--- src/rtl/temporizador_multi.sv ---
// Multi-channel countdown timer: one shared prescaler produces a base tick that
// CH independent one-shot/periodic channels count down from a latched load value.
module temporizador_multi #(
  parameter int unsigned TICK_DIV = 50000000,
  parameter int unsigned CH       = 4,
  parameter int unsigned CNT_W    = 16
) (
  input  logic                clk,
  input  logic                rst_n,
  input  logic [CH-1:0]       start,
  input  logic [CH-1:0]       stop,
  input  logic [CH-1:0]       periodic,
  input  logic [CH*CNT_W-1:0] load_val,
  output logic                tick,
  output logic [CH-1:0]       busy,
  output logic [CH-1:0]       done,
  output logic [CH*CNT_W-1:0] remaining
);

  localparam int unsigned PW = (TICK_DIV > 2) ? $clog2(TICK_DIV) : 1;

  typedef enum logic {S_IDLE, S_RUN} state_e;

  logic [PW-1:0]    r_presc;
  logic             r_tick;
  logic             w_presc_wrap;

  state_e           r_state     [CH];
  state_e           w_state_nxt [CH];
  logic [CNT_W-1:0] r_rem       [CH];
  logic [CNT_W-1:0] w_rem_nxt   [CH];
  logic [CNT_W-1:0] r_rel       [CH];
  logic [CNT_W-1:0] w_rel_nxt   [CH];
  logic [CH-1:0]    r_per;
  logic [CH-1:0]    w_per_nxt;
  logic [CH-1:0]    r_done;
  logic [CH-1:0]    w_done_nxt;

  assign w_presc_wrap = (r_presc == PW'(TICK_DIV - 1));

  // Free-running prescaler; tick is high the cycle after the terminal count.
  always_ff @(posedge clk or negedge rst_n) begin
    if (!rst_n) begin
      r_presc <= '0;
      r_tick  <= 1'b0;
    end else begin
      r_presc <= w_presc_wrap ? '0 : r_presc + PW'(1);
      r_tick  <= w_presc_wrap;
    end
  end

  // Channel state registers.
  always_ff @(posedge clk or negedge rst_n) begin
    if (!rst_n) begin
      for (int i = 0; i < int'(CH); i++) begin
        r_state[i] <= S_IDLE;
        r_rem[i]   <= '0;
        r_rel[i]   <= '0;
      end
      r_per  <= '0;
      r_done <= '0;
    end else begin
      for (int i = 0; i < int'(CH); i++) begin
        r_state[i] <= w_state_nxt[i];
        r_rem[i]   <= w_rem_nxt[i];
        r_rel[i]   <= w_rel_nxt[i];
      end
      r_per  <= w_per_nxt;
      r_done <= w_done_nxt;
    end
  end

  // Per-channel next state: stop > start(0) > start(N) > tick countdown > hold.
  always_comb begin
    w_per_nxt  = r_per;
    w_done_nxt = '0;
    for (int i = 0; i < int'(CH); i++) begin
      w_state_nxt[i] = r_state[i];
      w_rem_nxt[i]   = r_rem[i];
      w_rel_nxt[i]   = r_rel[i];
      if (stop[i]) begin
        w_state_nxt[i] = S_IDLE;
        w_rem_nxt[i]   = '0;
      end else if (start[i] && (load_val[i*CNT_W +: CNT_W] == '0)) begin
        w_state_nxt[i] = S_IDLE;
        w_rem_nxt[i]   = '0;
        w_done_nxt[i]  = 1'b1;
      end else if (start[i]) begin
        w_state_nxt[i] = S_RUN;
        w_rem_nxt[i]   = load_val[i*CNT_W +: CNT_W];
        w_rel_nxt[i]   = load_val[i*CNT_W +: CNT_W];
        w_per_nxt[i]   = periodic[i];
      end else if ((r_state[i] == S_RUN) && r_tick) begin
        if (r_rem[i] > CNT_W'(1)) begin
          w_rem_nxt[i] = r_rem[i] - CNT_W'(1);
        end else begin
          w_done_nxt[i] = 1'b1;
          if (r_per[i]) begin
            w_rem_nxt[i] = r_rel[i];
          end else begin
            w_state_nxt[i] = S_IDLE;
            w_rem_nxt[i]   = '0;
          end
        end
      end
    end
  end

  assign tick = r_tick;
  assign done = r_done;

  for (genvar g = 0; g < int'(CH); g++) begin : g_out
    assign busy[g]                     = (r_state[g] == S_RUN);
    assign remaining[g*CNT_W +: CNT_W] = r_rem[g];
  end

endmodule

--- config.mk ---
export PLATFORM = ihp-sg13g2
export DESIGN_NAME = temporizador_multi
export DESIGN_NICKNAME = d
export VERILOG_FILES = /design/src/rtl/temporizador_multi.sv
export SDC_FILE = /design/constraint.sdc
export NUM_CORES = 1
export LEC_CHECK = 0
export ABC_AREA = 0
export BUFFER_PORTS_ARGS = -buffer_cell sg13g2_buf_2
export CORE_UTILIZATION = 53
export DETAILED_ROUTE_END_ITERATION = 10
export GPL_ROUTABILITY_DRIVEN = 0
export HOLD_SLACK_MARGIN = 0.08
export PLACE_DENSITY = 0.79
export SLEW_MARGIN = 25
export SYNTH_ARGS = -nofsm -noshare
export SYNTH_HDL_FRONTEND = slang
export SYNTH_SLANG_ARGS = --single-unit
export TNS_END_PERCENT = 1
--- constraint.sdc ---
create_clock -name clk -period 1.15 [get_ports clk]
set_input_delay 0.115 -clock clk [delete_from_list [all_inputs] [get_ports clk]]
set_output_delay 0.115 -clock clk [all_outputs]
set_load 0.05 [all_outputs]
==> Word-level counts from Yosys, hierarchy flattened <==
Cells that the tools add are included.
{ "totals": {"input_bits": 78, "out_inout_bits": 73, "register_bits": 167, "wordCells": 138} }
{ "classes": {"muxes": 69, "addsub": 5, "reduce_logical": 24, "order_cmp": 4, "eq_ne": 9, "bitwise_logic": 8} }
{ "op_table": {"columns": ["operator", "n"], "rows": [
  ["2-to-1 mux 16 bit", 24],
  ["> comparator 16 x 1 -> 1 bit, second input constant", 4],
  ["logical NOT 16 bit", 4],
  ["subtractor 16 x 1 -> 16 bit, second input constant", 4],
  ["2-to-1 mux 1 bit", 44],
  ["adder 26 x 1 -> 26 bit, second input constant", 1],
  ["equality test 26 bit, second input constant", 1],
  ["2-to-1 mux 26 bit", 1],
  ["AND reduction 3 bit", 8],
  ["!= test 4 x 3 -> 1 bit, second input constant", 4],
  ["!= test 4 bit, second input constant", 4],
  ["nonzero test 4 bit", 4],
  ["logical AND 1 bit", 8],
  ["inverter 1 bit", 8]
]} }

==> Depth between registers and ports, before layout <==
{ "depth": {"ltp_word": 6, "ltp_mapped": 9, "ltp_nobuf": 5} }

==> Least setup slack after synthesis <==
Ideal clock, no wire load.
{ "synth_timing": {"path_kind": "register -> register", "start": "register r_rem (netlist bit remaining[52])", "end": "register r_rem (netlist bit remaining[60])", "setup_time_ns": 0.139, "synth_period_minus_slack_ns": 1.404, "n_path_buf": 3, "arrival_time_ns": 1.265, "slack_ns": -0.254, "t_required_ns": 1.011, "path_stages_with_launch": 9, "path_cell_list": "dfrbpq_1 buf_8 nor4_2 and4_1 buf_8 buf_16 and3_1 a21oi_2 a221oi_1"} }
{ "synth_via": {"elab_chain_len": 6} }
{ "synth_rtl": {"columns": ["element", "line", "text"], "rows": [
  ["start, declared", "30", "logic [CNT_W-1:0] r_rem [CH];"],
  ["start signal, assigned by index", "65", "r_rem[i] <= w_rem_nxt[i];"],
  ["subtractor 16 x 1 -> 16 bit / > comparator 16 x 1 -> 1 bit (equally long branches)", "95, 94", null],
  ["2-to-1 mux 16 bit *", "94", "if (r_rem[i] > CNT_W'(1)) begin"],
  ["2-to-1 mux 16 bit *", "93", "end else if ((r_state[i] == S_RUN) && r_tick) begin"],
  ["2-to-1 mux 16 bit *", "88", "end else if (start[i]) begin"],
  ["2-to-1 mux 16 bit *", "84", "end else if (start[i] && (load_val[i*CNT_W +: CNT_W] == '0)) begin"],
  ["2-to-1 mux 16 bit *", "81", "if (stop[i]) begin"]
]} }
Every way passes the cells marked *; elsewhere a longest branch is shown, timed or not. The select of a mux whose other input is x is not followed.
A chain may end at the register's enable or synchronous reset.

==> Worst setup path after layout <==
{ "layout_timing": {"start": "register r_rem (netlist bit remaining[51])", "end": "register r_rem (netlist bit remaining[56])"} }
Same word-level chain as after synthesis.

==> impl_metrics.ini <==
[outcome]
status = finished, violations left
violations = fanout limit, setup timing

[timing]
worst_pin_slew_ps = 254
period_needed_ps = 1300
tns_ps = -4230
setup_viol = 79
worst_slack_ps = -152
fmax_mhz = 768
drv_slew = 0
drv_fanout = 1
finalCritPeriodShare_pct = 113
slew_headroom_pct = 89.9
hold_violations = 0
fin_worst_skew_ps = 25.3
hold_ws_ps = 110
rsz0062_at_grt = true

[placement]
post-dp-hpwl_um = 33100
dpl-instance-area_um2 = 20700
numPortBuffers = 150
pre_cts_ws_ps = -183

[critical_path]
crit_type = reg -> reg
path_delay_family = simple AND/OR/NAND/NOR gates
worst-path-buf-inv = 1
critPathLaunchType = flip-flop
endpoint_kind = flip-flop
cp.required_ps = 1380
critical_path_cell_count = 6
crit_slowest_cell = or4_1
critPathMaxFanout = 5
arrival_ps = 1530
worst_path_largest_cell_delay_ps = 250
cp_cell_sequence = buf_1 > or4_1 > nor4_2 > xor2_1 > o21ai_1 > a221oi_1
r2r_cells = 6

[power_and_ir_drop]
leakage_nw = 774
power_switching_mw = 3.48
p_sw_share_pct = 20.4
ir_drop_mv = 8.88
pwr-share-clk_pct = 36.0
combPwrFrac_pct = 13.8
seqPwrFrac_pct = 50.3
cell_internal_pwr_mw = 13.6
power_density_nw_per_um2 = 707

[logic_synthesis]
synthFlopType = dfrbpq_1
synth_top_area_cell = dfrbpq_1
syn_area_um2 = 17700
yosysMostFrequentCell = dfrbpq_1
ys_ff_latch = 167
yosys_warnings = 1
synth.distinct_cells = 39
netlist_instances = 1087
seq_area_frac_synth_pct = 46.2
synth_nets = 1165
synth_top_area_share_pct = 46.2
synth_area_leaders = dfrbpq_1, o21ai_1, a21oi_1
synthTopCellsByCount = dfrbpq_1, o21ai_1, nand2_1
syn_avg_cell_area_um2 = 16.3

[die]
die_area_um2 = 47500
die_w_um = 218
die_h_um = 218
coreArea_um2 = 33100
ioPinCount = 151
row_count = 48
initial_core_util_pct = 53.5
tap_cells = 0

[clock_network]
cts_root_buffer = buf_8
clk_latency_ps = 380
cts.sinks = 167
cts_buffers = 49
htree_levels = 5
tritoncts = done
clk_path_buf_depth = 3
path_clk_slew_ps = 30

[cells_and_area]
fillers = 1379
stdcell_area_um2 = 24100
final_core_util_pct = 72.9
insertedDiodeCount = 0
nets = 1667
post_route_cells_drive_above_1_share_pct = 23.5
area_growth_pct = 36.1

[grt]
grt_max_degree = 17
grt_first_pass_wirelength_um = 71100
first_global_vias = 10400
antenna_found_initial = 0
grt_remaining_overflow = 0
grt_usage_pct = 12.7

[route]
drc = 0
final_antenna_net_count = 0
drt_pass1_iterations = 5
vias = 10600
wl_metal4_um = 3350
wl_per_cell_um = 29.2
wl_metal3_um = 19400
wirelength_um = 46600
viasPerCell = 6.66
wl_metal2_um = 23700
top_layer_used = Metal5
drt_iter0_markers = 930

[hold_path]
hold_class = in -> reg
holdPathStages = 3

[job]
cap_violations = 0
-- logic make-up after synthesis --
logic type | Yosys count | synth area share, %
and+or+nand+nor | 446 | 24.5
AOI/OAI and AO/OA | 253 | 15.0
DFF | 167 | 46.2
buffers and inverters | 148 | 7.85
xor gates and xnor gates | 46 | 3.77
muxes | 27 | 2.76
-- stage by stage --
stage,std cells,power [mW]
2_1_floorplan,1087,9.80
3_3_place_gp,1453,10.6
3_5_place_dp,1454,10.6
4_1_cts,1591,16.9
5_1_grt,1596,17.5
6_report,1596,17.1
-- sequential cells by signal, summed over array words and instances (netlist names) --
register / count
tick: 1
busy: 4
r_rel: 64
r_per: 4
done: 4
remaining: 64
r_presc: 26
-- routing by layer --
layer	vias to the layer above	global-route usage, %
Metal1	5028	-
Metal2	4926	33.3
Metal3	667	18.7
Metal4	11	0.325
Metal5	-	0
-- worst reg2reg max path: stages (launching register included) --
cell      delay, ps
dfrbpq_1        180
buf_1           110
or4_1           250
nor4_2          140
xor2_1          210
o21ai_1         130
a221oi_1        140
-- cells in the final DEF (no fill, tap or decap), types with 3 or more instances in the layout --
master and n:
a21o_1 43, a21oi_1 63, a21oi_2 7, a221oi_1 24, a22oi_1 32, and2_1 47, and3_1 22, and4_1 9
and4_2 5, buf_1 232, buf_16 16, buf_2 204, buf_4 20, buf_8 55, dfrbpq_1 155, dfrbpq_2 12
dlygate4sd3_1 76, inv_1 52, mux2_1 27, nand2_1 74, nand2_2 3, nand2b_1 13, nand3_1 35, nand3b_1 9
nand4_1 28, nor2_1 55, nor2_2 6, nor2b_1 13, nor3_1 43, nor3_2 9, nor4_1 13, nor4_2 33
o21ai_1 84, or2_1 8, or3_1 5, or4_1 13, xnor2_1 26, xor2_1 20
-- layout make-up --
cell class / count / area [µm²] / area share [%]
sequential: 167 / 8200 / 34.0
clock inverter: 7 / 38.1 / 0.158
timing repair buffer: 552 / 5570 / 23.1
multi-input combinational: 772 / 8520 / 35.3
clock buffer: 51 / 1520 / 6.30
inverter: 47 / 259 / 1.08
-- power groups by stage --
stage	sequential, mW	combinational, mW	clock [mW]
floorplan	8.82	0.976	0
global route	8.60	2.50	6.40
CTS	8.56	2.23	6.12
detailed placement	8.61	2.02	0
global placement	8.60	1.97	0
finish	8.57	2.35	6.14
-- repair_timing --
item                                    4_1_cts  5_1_grt
endpoints found under the setup margin       85      131
setup buffers                                 4        4
endpoints found under the hold margin       131        2
gates resized for setup                      44       45
hold buffers                                 75        1
pin swaps                                    32       40
-- worst paths after layout --
check,start,to,slack [ps]
setup / recovery,remaining[51],remaining[56],-150
hold / removal,start[2],remaining[42],110
setup reg to reg,remaining[51],remaining[56],-150
hold reg to reg,r_presc[24],r_presc[24],290
max in group asynchronous,rst_n,r_rel[15],170
min in group asynchronous,rst_n,remaining[29],470
Note: power is estimated with default switching activity, not from simulation.
